===== src/rtl/regbus_axi_pkg.sv =====
// Shared payload types for the regbus_to_axi bridge.
// Provides the regbus request/response structs and the AXI4+ATOP channel,
// request and response structs at the bridge's default widths, plus the
// AXI response, burst and atomic-operation encodings.
package regbus_axi_pkg;

    localparam int unsigned ADDR_W = 32;
    localparam int unsigned DATA_W = 32;
    localparam int unsigned STRB_W = DATA_W / 8;
    localparam int unsigned ID_W   = 4;
    localparam int unsigned USER_W = 1;

    localparam logic [1:0] RESP_OKAY   = 2'b00;
    localparam logic [1:0] RESP_EXOKAY = 2'b01;
    localparam logic [1:0] RESP_SLVERR = 2'b10;
    localparam logic [1:0] RESP_DECERR = 2'b11;
    localparam logic [1:0] BURST_INCR  = 2'b01;
    localparam logic [5:0] ATOP_NONE   = 6'b000000;

    typedef struct packed {
        logic [ADDR_W-1:0] addr;
        logic              write;
        logic [DATA_W-1:0] wdata;
        logic [STRB_W-1:0] wstrb;
        logic              valid;
    } reg_req_t;

    typedef struct packed {
        logic [DATA_W-1:0] rdata;
        logic              error;
        logic              ready;
    } reg_rsp_t;

    typedef struct packed {
        logic [ID_W-1:0]   id;
        logic [ADDR_W-1:0] addr;
        logic [7:0]        len;
        logic [2:0]        size;
        logic [1:0]        burst;
        logic              lock;
        logic [3:0]        cache;
        logic [2:0]        prot;
        logic [3:0]        qos;
        logic [3:0]        region;
        logic [5:0]        atop;
        logic [USER_W-1:0] user;
    } aw_chan_t;

    typedef struct packed {
        logic [DATA_W-1:0] data;
        logic [STRB_W-1:0] strb;
        logic              last;
        logic [USER_W-1:0] user;
    } w_chan_t;

    typedef struct packed {
        logic [ID_W-1:0]   id;
        logic [1:0]        resp;
        logic [USER_W-1:0] user;
    } b_chan_t;

    typedef struct packed {
        logic [ID_W-1:0]   id;
        logic [ADDR_W-1:0] addr;
        logic [7:0]        len;
        logic [2:0]        size;
        logic [1:0]        burst;
        logic              lock;
        logic [3:0]        cache;
        logic [2:0]        prot;
        logic [3:0]        qos;
        logic [3:0]        region;
        logic [USER_W-1:0] user;
    } ar_chan_t;

    typedef struct packed {
        logic [ID_W-1:0]   id;
        logic [DATA_W-1:0] data;
        logic [1:0]        resp;
        logic              last;
        logic [USER_W-1:0] user;
    } r_chan_t;

    typedef struct packed {
        aw_chan_t aw;
        logic     aw_valid;
        w_chan_t  w;
        logic     w_valid;
        logic     b_ready;
        ar_chan_t ar;
        logic     ar_valid;
        logic     r_ready;
    } axi_req_t;

    typedef struct packed {
        logic    aw_ready;
        logic    ar_ready;
        logic    w_ready;
        logic    b_valid;
        b_chan_t b;
        logic    r_valid;
        r_chan_t r;
    } axi_rsp_t;

endpackage


===== src/rtl/regbus_to_axi.sv =====
// Single-outstanding regbus -> AXI4+ATOP master bridge.
// Each regbus request becomes one single-beat AXI read or write; completion
// (read data, error flag) is returned as a one-cycle regbus ready.
// Ports:
//   clk_i      clock, rising edge
//   rst_i      synchronous active-high reset
//   reg_req_i  regbus request {addr, write, wdata, wstrb, valid}
//   reg_rsp_o  regbus response {rdata, error, ready}
//   axi_req_o  AXI master request channels (AW, W, AR, b_ready, r_ready)
//   axi_rsp_i  AXI responses (aw/w/ar_ready, B, R)
module regbus_to_axi #(
    parameter int unsigned AxiAddrWidth = regbus_axi_pkg::ADDR_W,
    parameter int unsigned AxiDataWidth = regbus_axi_pkg::DATA_W,
    parameter int unsigned AxiIdWidth   = regbus_axi_pkg::ID_W,
    parameter int unsigned AxiUserWidth = regbus_axi_pkg::USER_W,
    parameter type reg_req_t = regbus_axi_pkg::reg_req_t,
    parameter type reg_rsp_t = regbus_axi_pkg::reg_rsp_t,
    parameter type axi_req_t = regbus_axi_pkg::axi_req_t,
    parameter type axi_rsp_t = regbus_axi_pkg::axi_rsp_t
) (
    input  logic     clk_i,
    input  logic     rst_i,
    input  reg_req_t reg_req_i,
    output reg_rsp_t reg_rsp_o,
    output axi_req_t axi_req_o,
    input  axi_rsp_t axi_rsp_i
);

    localparam int unsigned StrbWidth = AxiDataWidth / 8;
    localparam logic [2:0]  AxiSize   = 3'($clog2(StrbWidth));

    typedef enum logic [2:0] {
        IDLE,
        WRITE,
        WR_RESP,
        READ,
        RD_DATA,
        DONE
    } state_e;

    state_e                  state_q;
    logic                    aw_valid_q;
    logic                    w_valid_q;
    logic                    ar_valid_q;
    logic [AxiAddrWidth-1:0] addr_q;
    logic [AxiDataWidth-1:0] wdata_q;
    logic [StrbWidth-1:0]    wstrb_q;
    logic [AxiDataWidth-1:0] rdata_q;
    logic                    error_q;
    logic                    ready_q;

    // A pending channel is done once its valid is low or it handshakes now.
    logic aw_done_c;
    logic w_done_c;
    assign aw_done_c = !aw_valid_q || axi_rsp_i.aw_ready;
    assign w_done_c  = !w_valid_q  || axi_rsp_i.w_ready;

    // Transaction sequencer; valids, payload and response are all registered.
    always_ff @(posedge clk_i) begin
        if (rst_i) begin
            state_q    <= IDLE;
            aw_valid_q <= 1'b0;
            w_valid_q  <= 1'b0;
            ar_valid_q <= 1'b0;
            addr_q     <= '0;
            wdata_q    <= '0;
            wstrb_q    <= '0;
            rdata_q    <= '0;
            error_q    <= 1'b0;
            ready_q    <= 1'b0;
        end else begin
            ready_q <= 1'b0;
            unique case (state_q)
                IDLE: begin
                    if (reg_req_i.valid) begin
                        addr_q  <= AxiAddrWidth'(reg_req_i.addr);
                        wdata_q <= AxiDataWidth'(reg_req_i.wdata);
                        wstrb_q <= StrbWidth'(reg_req_i.wstrb);
                        if (reg_req_i.write) begin
                            aw_valid_q <= 1'b1;
                            w_valid_q  <= 1'b1;
                            state_q    <= WRITE;
                        end else begin
                            ar_valid_q <= 1'b1;
                            state_q    <= READ;
                        end
                    end
                end
                WRITE: begin
                    // AW and W retire independently, in any order.
                    if (axi_rsp_i.aw_ready) aw_valid_q <= 1'b0;
                    if (axi_rsp_i.w_ready)  w_valid_q  <= 1'b0;
                    if (aw_done_c && w_done_c) state_q <= WR_RESP;
                end
                WR_RESP: begin
                    if (axi_rsp_i.b_valid) begin
                        rdata_q <= '0;
                        error_q <= (axi_rsp_i.b.resp == regbus_axi_pkg::RESP_SLVERR) ||
                                   (axi_rsp_i.b.resp == regbus_axi_pkg::RESP_DECERR);
                        ready_q <= 1'b1;
                        state_q <= DONE;
                    end
                end
                READ: begin
                    if (axi_rsp_i.ar_ready) begin
                        ar_valid_q <= 1'b0;
                        state_q    <= RD_DATA;
                    end
                end
                RD_DATA: begin
                    if (axi_rsp_i.r_valid) begin
                        rdata_q <= AxiDataWidth'(axi_rsp_i.r.data);
                        // A single-beat read must also arrive with last set.
                        error_q <= (axi_rsp_i.r.resp == regbus_axi_pkg::RESP_SLVERR) ||
                                   (axi_rsp_i.r.resp == regbus_axi_pkg::RESP_DECERR) ||
                                   !axi_rsp_i.r.last;
                        ready_q <= 1'b1;
                        state_q <= DONE;
                    end
                end
                DONE: begin
                    // Request is not sampled here, so a held valid is not re-accepted.
                    state_q <= IDLE;
                end
                default: state_q <= IDLE;
            endcase
        end
    end

    // Map registered state onto the AXI channels; fixed fields are constants.
    always_comb begin
        axi_req_o           = '0;
        axi_req_o.aw.id     = AxiIdWidth'(0);
        axi_req_o.aw.addr   = addr_q;
        axi_req_o.aw.len    = 8'd0;
        axi_req_o.aw.size   = AxiSize;
        axi_req_o.aw.burst  = regbus_axi_pkg::BURST_INCR;
        axi_req_o.aw.lock   = 1'b0;
        axi_req_o.aw.cache  = 4'd0;
        axi_req_o.aw.prot   = 3'd0;
        axi_req_o.aw.qos    = 4'd0;
        axi_req_o.aw.region = 4'd0;
        axi_req_o.aw.atop   = regbus_axi_pkg::ATOP_NONE;
        axi_req_o.aw.user   = AxiUserWidth'(0);
        axi_req_o.aw_valid  = aw_valid_q;
        axi_req_o.w.data    = wdata_q;
        axi_req_o.w.strb    = wstrb_q;
        axi_req_o.w.last    = 1'b1;
        axi_req_o.w.user    = AxiUserWidth'(0);
        axi_req_o.w_valid   = w_valid_q;
        axi_req_o.b_ready   = (state_q == WR_RESP);
        axi_req_o.ar.id     = AxiIdWidth'(0);
        axi_req_o.ar.addr   = addr_q;
        axi_req_o.ar.len    = 8'd0;
        axi_req_o.ar.size   = AxiSize;
        axi_req_o.ar.burst  = regbus_axi_pkg::BURST_INCR;
        axi_req_o.ar.lock   = 1'b0;
        axi_req_o.ar.cache  = 4'd0;
        axi_req_o.ar.prot   = 3'd0;
        axi_req_o.ar.qos    = 4'd0;
        axi_req_o.ar.region = 4'd0;
        axi_req_o.ar.user   = AxiUserWidth'(0);
        axi_req_o.ar_valid  = ar_valid_q;
        axi_req_o.r_ready   = (state_q == RD_DATA);
    end

    // Regbus response straight from the completion registers.
    always_comb begin
        reg_rsp_o       = '0;
        reg_rsp_o.rdata = rdata_q;
        reg_rsp_o.error = error_q;
        reg_rsp_o.ready = ready_q;
    end

    // IDs and user fields of responses carry no meaning for a single-outstanding master.
    logic unused_rsp;
    assign unused_rsp = ^{axi_rsp_i.b.id, axi_rsp_i.b.user, axi_rsp_i.r.id, axi_rsp_i.r.user};

endmodule


===== config.mk =====
export PLATFORM = ihp-sg13g2
export DESIGN_NAME = regbus_to_axi
export DESIGN_NICKNAME = d
export VERILOG_FILES = /design/src/rtl/regbus_axi_pkg.sv /design/src/rtl/regbus_to_axi.sv
export SDC_FILE = /design/constraint.sdc
export NUM_CORES = 1
export LEC_CHECK = 0
export BUFFER_PORTS_ARGS = -buffer_cell sg13g2_buf_2
export CAP_MARGIN = 5
export CORE_MARGIN = 25
export CORE_UTILIZATION = 35
export DETAILED_ROUTE_END_ITERATION = 8
export MAX_ROUTING_LAYER = Metal4
export PLACE_DENSITY = 0.64
export SYNTH_ARGS = -nofsm -noshare
export SYNTH_HDL_FRONTEND = slang
export SYNTH_SLANG_ARGS = --single-unit

===== constraint.sdc =====
create_clock -name clk_i -period 1.1 [get_ports clk_i]
set_input_delay 0.055 -clock clk_i [delete_from_list [all_inputs] [get_ports clk_i]]
set_output_delay 0.055 -clock clk_i [all_outputs]
set_load 0.03 [all_outputs]

==> results of run 1 <==
power by group through the flow:
stage / Combinational, mW / Sequential [mW] / Clock, mW
after CTS: 4.21 / 6.66 / 3.40
final: 4.28 / 6.65 / 3.31
after floorplan: 2.43 / 7.17 / 0
after detailed placement: 3.97 / 6.70 / 0
after global routing: 4.64 / 6.72 / 3.53
after global placement: 3.94 / 6.68 / 0
layer usage:
| metal | up-vias | global-route usage (%) |
|---|---|---|
| Metal2 | 2174 | 19.3 |
| Metal4 | 0 | 0 |
| Metal3 | 75 | 13.0 |
| Metal5 | - | - |
| Metal1 | 2671 | - |
critical path, stage by stage, from the launching register on:
cell and delay, ps:
dfrbpq_2 210, nor2b_2 100, a221oi_1 130, buf_2 170, buf_2 170, nand2_2 70, o21ai_1 40
layout make-up:
class | count | area (µm²)
Clock buffer | 17 | 749
Fill cell | 1479 | 12000
Inverter | 38 | 207
Timing Repair Buffer | 417 | 4570
Tie cell | 184 | 1340
Sequential cell | 108 | 5300
Clock inverter | 4 | 21.8
Multi-Input combinational cell | 317 | 2710
state kept, by name, summed over array words and instances, names as in the netlist:
name	cells
rdata_q	32
error_q	1
wstrb_q	4
wdata_q	32
ar_valid_q	1
addr_q	32
aw_valid_q	1
state_q	3
w_valid_q	1
ready_q	1
Yosys cell counts (all sizes together):
| cell | count | area share [%] |
|---|---|---|
| nand4 | 1 | 0.11 |
| nand3b | 3 | 0.40 |
| inv | 38 | 2.1 |
| and2 | 3 | 0.30 |
| nor2b | 6 | 0.68 |
| a221oi | 2 | 0.30 |
| nand2 | 169 | 13 |
| nor3 | 2 | 0.26 |
| or4 | 3 | 0.49 |
| nand3 | 2 | 0.19 |
| nor4 | 1 | 0.23 |
| nand2b | 4 | 0.38 |
| tielo | 1 | 0.075 |
| o21ai | 40 | 3.8 |
| dfrbpq | 108 | 55 |
| tiehi | 1 | 0.075 |
| a22oi | 3 | 0.34 |
| nor2 | 4 | 0.34 |
| a21oi | 72 | 6.8 |
| buf | 149 | 15 |
| or2 | 2 | 0.21 |
through the flow:
stage	cells	power (mW)	hold WS [ps]	utilization [%]
5_1_grt	1085	14.9	47.3	55.5
4_1_cts	1082	14.3	40.4	55.3
2_1_floorplan	796	9.60	160	-
3_5_place_dp	959	10.7	229	46.2
3_3_place_gp	959	10.6	226	46.2
6_report	1085	14.2	56.7	55.5
path summary, 6_finish.rpt:
kind | end | slack [ps] | cells after the start
min reg2reg | rdata_q[20] | 280 | 2
max reg2reg | rdata_q[2] | 80 | 6
min | w_valid_q | 60 | 4
max | rdata_q[2] | 80 | 6
cells by family after synthesis:
kind of cell    Yosys count  share of synthesized area (%)
simple gates            200                           16.9
compound gates          117                           11.3
buf+inv                 187                           16.7
other cells               2                          0.151
flops                   108                           55.0
repair_timing:
| action | CTS | global route |
|---|---|---|
| endpoints found under the hold margin | 103 | 0 |
| gates resized for setup | 2 | 7 |
| endpoints found under the setup margin | 6 | 75 |
| pin swaps | 1 | 2 |
| hold buffers | 102 | 0 |
| setup buffers | 0 | 3 |
==> run metrics, run 1 <==
Via density=4.53; Reg power frac=46.7%; DRC violation count after routing=0; Clock Power Share=23.2%; Antenna Diode Count=0; Fmax=0.976 GHz; status=finished, violations left; most frequent cells in the layout=buf_2 (261), nand2_1 (154), tiehi (113); Synth Register Bits=108; nets@finish=1207; first-pass GRT wire length=40200 µm; failing checks=fanout limit; Power Density=957 nW/µm²; remaining global-route overflow=0; Vias=4920; DR WL Metal3=13000 µm; Critical path origin=state_q[2]; post-route setup TNS=0 ps; drt first-iter violations=170; I/O Buffers=250; Sw Ratio=28.5%; H-Tree Depth=4; worst skew pair latency=300 ps; Clock Sinks=108; largest net degree at the start of global routing=17; Unique masters post-synth=33; Top Layer Used=Metal4; post-synthesis sequential area ratio=55.0%; TritonCTS buffer count=17; FF-to-FF Start=state_q[2]; CTS Root Cell=buf_8; final setup violating endpoints=0; cell area after layout=14900 µm²; Initial Utilization=35.9%; vias in the first global route=5229; leakage=860 nW; GPL Wtd Cong=0.728; Startpoint Class=flip-flop; worst-case clock buffer depth=2; Hold Fails Final Rpt=0; wl on Metal2=15100 µm; Total GRT Usage=10.9%; RSZ-0062 raised after global routing=no; critical path endpoint category=flip-flop; initial antenna violation count=0; worst-margin pin slew=183 ps; DP Wirelength=22100 µm; worst-case vdd ir drop=0.00927 V; Max-cap violations=0; Clock Skew=2.53 ps; yosys warns=1; ANT nets after route=0; Post-Syn Area per Cell=15.7 µm²; Core ar.=26800 µm²; Place WS=-3.83 ps; Synth-to-Final Area Change=54.6%; io pins=339; commonest non-fill, non-tap cell in the layout=buf_2; CP Max Fanout=8; Hold Crit Class=input pin to flip-flop; Slew HR=92.7%; Worst EP required=1270 ps; CTS tree=done; sw power=4.06 mW; critical path class=flip-flop to flip-flop; Post-Synthesis Cell Area=9630 µm²; post-layout min period=1020 ps; min-delay src=axi_rsp_i[49]; # Taps=0; worst path arrival time=1190 ps; final setup margin=75.7 ps; chip height=216 µm; DR WL/cell=26.2 µm; layout cell share with drive strength beyond 1=29.5%; Clock transition at path regs=30 ps; Die W=216 µm; Initial DRT Pass Iterations=4; final wirelength=28400 µm; Die ar.=46600 µm²; final period utilization=93.1%; Comb pwr share=30.1%; Cells after Synth=614; Internal Dissipation=10.2 mW; pins over their fanout limit=1; Rows=43; Slew Limit Fails=0; WL Metal4=355 µm; Post-DP Area=12400 µm²
Note: power is estimated with default switching activity, not from simulation.
==> run 2, diff against run 1 <==
==> constraint.sdc (replaced) <==
create_clock -name clk_i -period 1.1 [get_ports clk_i]
set_input_delay 0.22 -clock clk_i [delete_from_list [all_inputs] [get_ports clk_i]]
set_output_delay 0.22 -clock clk_i [all_outputs]
set_load 0.03 [all_outputs]
==> run 2 against run 1 <==
  * The flow finishes with violations (fanout limit, setup timing)
  * First-iteration DRC count shrank 5.3%
  * Core utilization down 5.2 points
  * Maximum frequency decreased by 9.2%
  * Final area shrank 9.5%
  * Global-route usage fell by 0.97 points
  * Worst hold slack better by 29 ps
  * Power about the same
  * Sequential share of layout area increased by 3.7 points
  * Via count is 11% lower
  * Critical path type is now flip-flop to output port
  * Largest cell class unchanged
  * Largest power group unchanged
==> run metrics, run 2 (same netlist as run 1, synthesis figures left out) <==
chip height=216 µm (unchanged); final period utilization=103% (was 93.1%); Max-cap violations=0 (unchanged); io pins=339 (unchanged); Die ar.=46600 µm² (unchanged); r2r setup slk=20 ps (was 80 ps); fillers=1623 (was 1479); CP Max Fanout=3 (was 8); Startpoint Class=flip-flop (unchanged); pins over their fanout limit=1 (unchanged); worst skew pair latency=300 ps (about the same); layout cell share with drive strength beyond 1=33.4% (was 29.5%); final wirelength=26100 µm (was 28400 µm); failing checks=fanout limit, setup timing (was fanout limit); vias in the first global route=4766 (was 5229); CTS tree=done (unchanged); hold path endpoint=wdata_q[16] (was w_valid_q); worst path arrival time=910 ps (was 1190 ps); fin util=50.2% (was 55.5%); Die W=216 µm (unchanged); biggest regs=addr_q (32), rdata_q (32), wdata_q (32) (unchanged); Critical path origin=state_q[1] (was state_q[2]); Clock Sinks=108 (unchanged); Rows=43 (unchanged); Initial Utilization=35.9% (unchanged); # Taps=0 (unchanged); final setup violating endpoints=1 (was 0); worst-case vdd ir drop=0.0326 V (was 0.00927 V); Core ar.=26800 µm² (unchanged); min-delay src=reg_req_i[21] (was axi_rsp_i[49]); Hold Path Cell Cnt=3 (was 4); Hold Fails Final Rpt=0 (unchanged); leakage=905 nW (was 860 nW); hold_ws=85.7 ps (was 56.7 ps); Total GRT Usage=9.96% (was 10.9%); commonest non-fill, non-tap cell in the layout=buf_2 (unchanged); most frequent cells in the layout=buf_2 (259), nand2_1 (154), tiehi (113) (was buf_2 (261), nand2_1 (154), tiehi (113)); crit path max-delay cell type=dfrbpq_2 (unchanged); critical path endpoint category=output port (was flip-flop); H-Tree Depth=4 (unchanged); FF-to-FF Start=state_q[1] (was state_q[2]); remaining global-route overflow=0 (unchanged); I/O Buffers=250 (unchanged); Clock transition at path regs=30 ps (about the same); drt first-iter violations=161 (was 170); Power Density=1060 nW/µm² (was 957 nW/µm²); largest net degree at the start of global routing=17 (unchanged); Fmax=0.887 GHz (was 0.976 GHz); reg2reg end=rdata_q[2] (unchanged); status=finished, violations left (unchanged); DRC violation count after routing=0 (unchanged); Most Frequent Cell on Critical Path=nor2b_2 (was buf_2); Via density=4.41 (was 4.53); Slew Limit Fails=0 (unchanged); DR WL/cell=26.2 µm (about the same); first-pass GRT wire length=35900 µm (was 40200 µm); nets@finish=1118 (was 1207); Synth-to-Final Area Change=40.0% (was 54.6%); CTS Hold Buffers Added=0 (was 102); Worst EP required=880 ps (was 1270 ps); critical path class=flip-flop to output port (was flip-flop to flip-flop); GPL Wtd Cong=0.738 (was 0.728); RSZ-0062 raised after global routing=yes (was no); Antenna Diode Count=0 (unchanged); Clock Skew=3.20 ps (was 2.53 ps); ANT nets after route=0 (unchanged); worst-case clock buffer depth=2 (unchanged); DP Wirelength=22000 µm (was 22100 µm); initial antenna violation count=0 (unchanged); critical-path cell list=nor2b_2, buf_2, nor2b_2, buf_8 (was nor2b_2, a221oi_1, buf_2, buf_2, nand2_2, o21ai_1); Vias=4393 (was 4920); TritonCTS buffer count=17 (unchanged); Hold Crit Class=input pin to flip-flop (unchanged); CTS Root Cell=buf_8 (unchanged); Slew HR=92.8% (was 92.7%); reg2reg path depth=8 (was 6); worst-margin pin slew=181 ps (was 183 ps); post-layout min period=1130 ps (was 1020 ps); slowest stage delay, CP=200 ps (was 210 ps); final setup margin=-28.0 ps (was 75.7 ps); Initial DRT Pass Iterations=4 (unchanged)
run 2: changes by cell type in the layout (fill, tap and decap cells not counted), sizes merged:
cell,previous run,this run
buf,332,345
dlygate4sd3,102,0
run 2: critical path: cells and delay by family, from the launching register on:
family / cells / cell delay, ps
and+or+nand+nor: 2 / 230
DFF: 1 / 200
buffers and inverters: 2 / 180
run 2: through the flow:
step,power (mW),setup slack [ps],cells,instance area [µm²],TNS [ps]
finish,14.2,-28.0,996,13500,-28.0
global route,14.9,-96.5,996,13500,-1950
CTS,14.2,-15.1,984,13300,-17.5
detailed placement,10.7,-4.94,957,12400,-4.94
global placement,10.6,10.7,957,12400,0
floorplan,9.60,184,796,10900,0
run 2: per-layer routing:
layer | wire length, µm | global-route usage, % | part of all wire (%)
Metal3 | 12500 | 12.6 | 48
Metal4 | 47 | 0 | 0.18
Metal2 | 13500 | 16.6 | 52
Metal5 | 0 | - | 0
run 2: layout make-up:
cell class                      instances  area, µm²  share of cell area, %
Tie cell                              184       1340                   9.91
Clock buffer                           17        749                   5.56
Multi-Input combinational cell        317       2720                   20.2
Inverter                               38        207                   1.53
Clock inverter                          4       21.8                  0.162
Sequential cell                       108       5300                   39.3
Timing Repair Buffer                  328       3150                   23.4
run 2: repair_timing:
| item | CTS | global route |
|---|---|---|
| setup buffers | 6 | 12 |
| gates resized for setup | 10 | 19 |
| pin swaps | 2 | 3 |
| endpoints found under the setup margin | 2 | 90 |
run 2: where the power goes:
part / internal, mW / switching (mW)
Combinational: 1.68 / 2.60
Sequential: 6.33 / 0.298
Clock: 2.19 / 1.14
run 2: how the worst max path moves through the flow:
stage,slack [ps],depth (start not counted),end
finish,-30,4,axi_req_o[68]
global route,-100,4,axi_req_o[68]
CTS,-20,4,axi_req_o[68]
detailed placement,-5,7,wdata_q[1]
global placement,10,8,wdata_q[26]
floorplan,180,7,rdata_q[10]
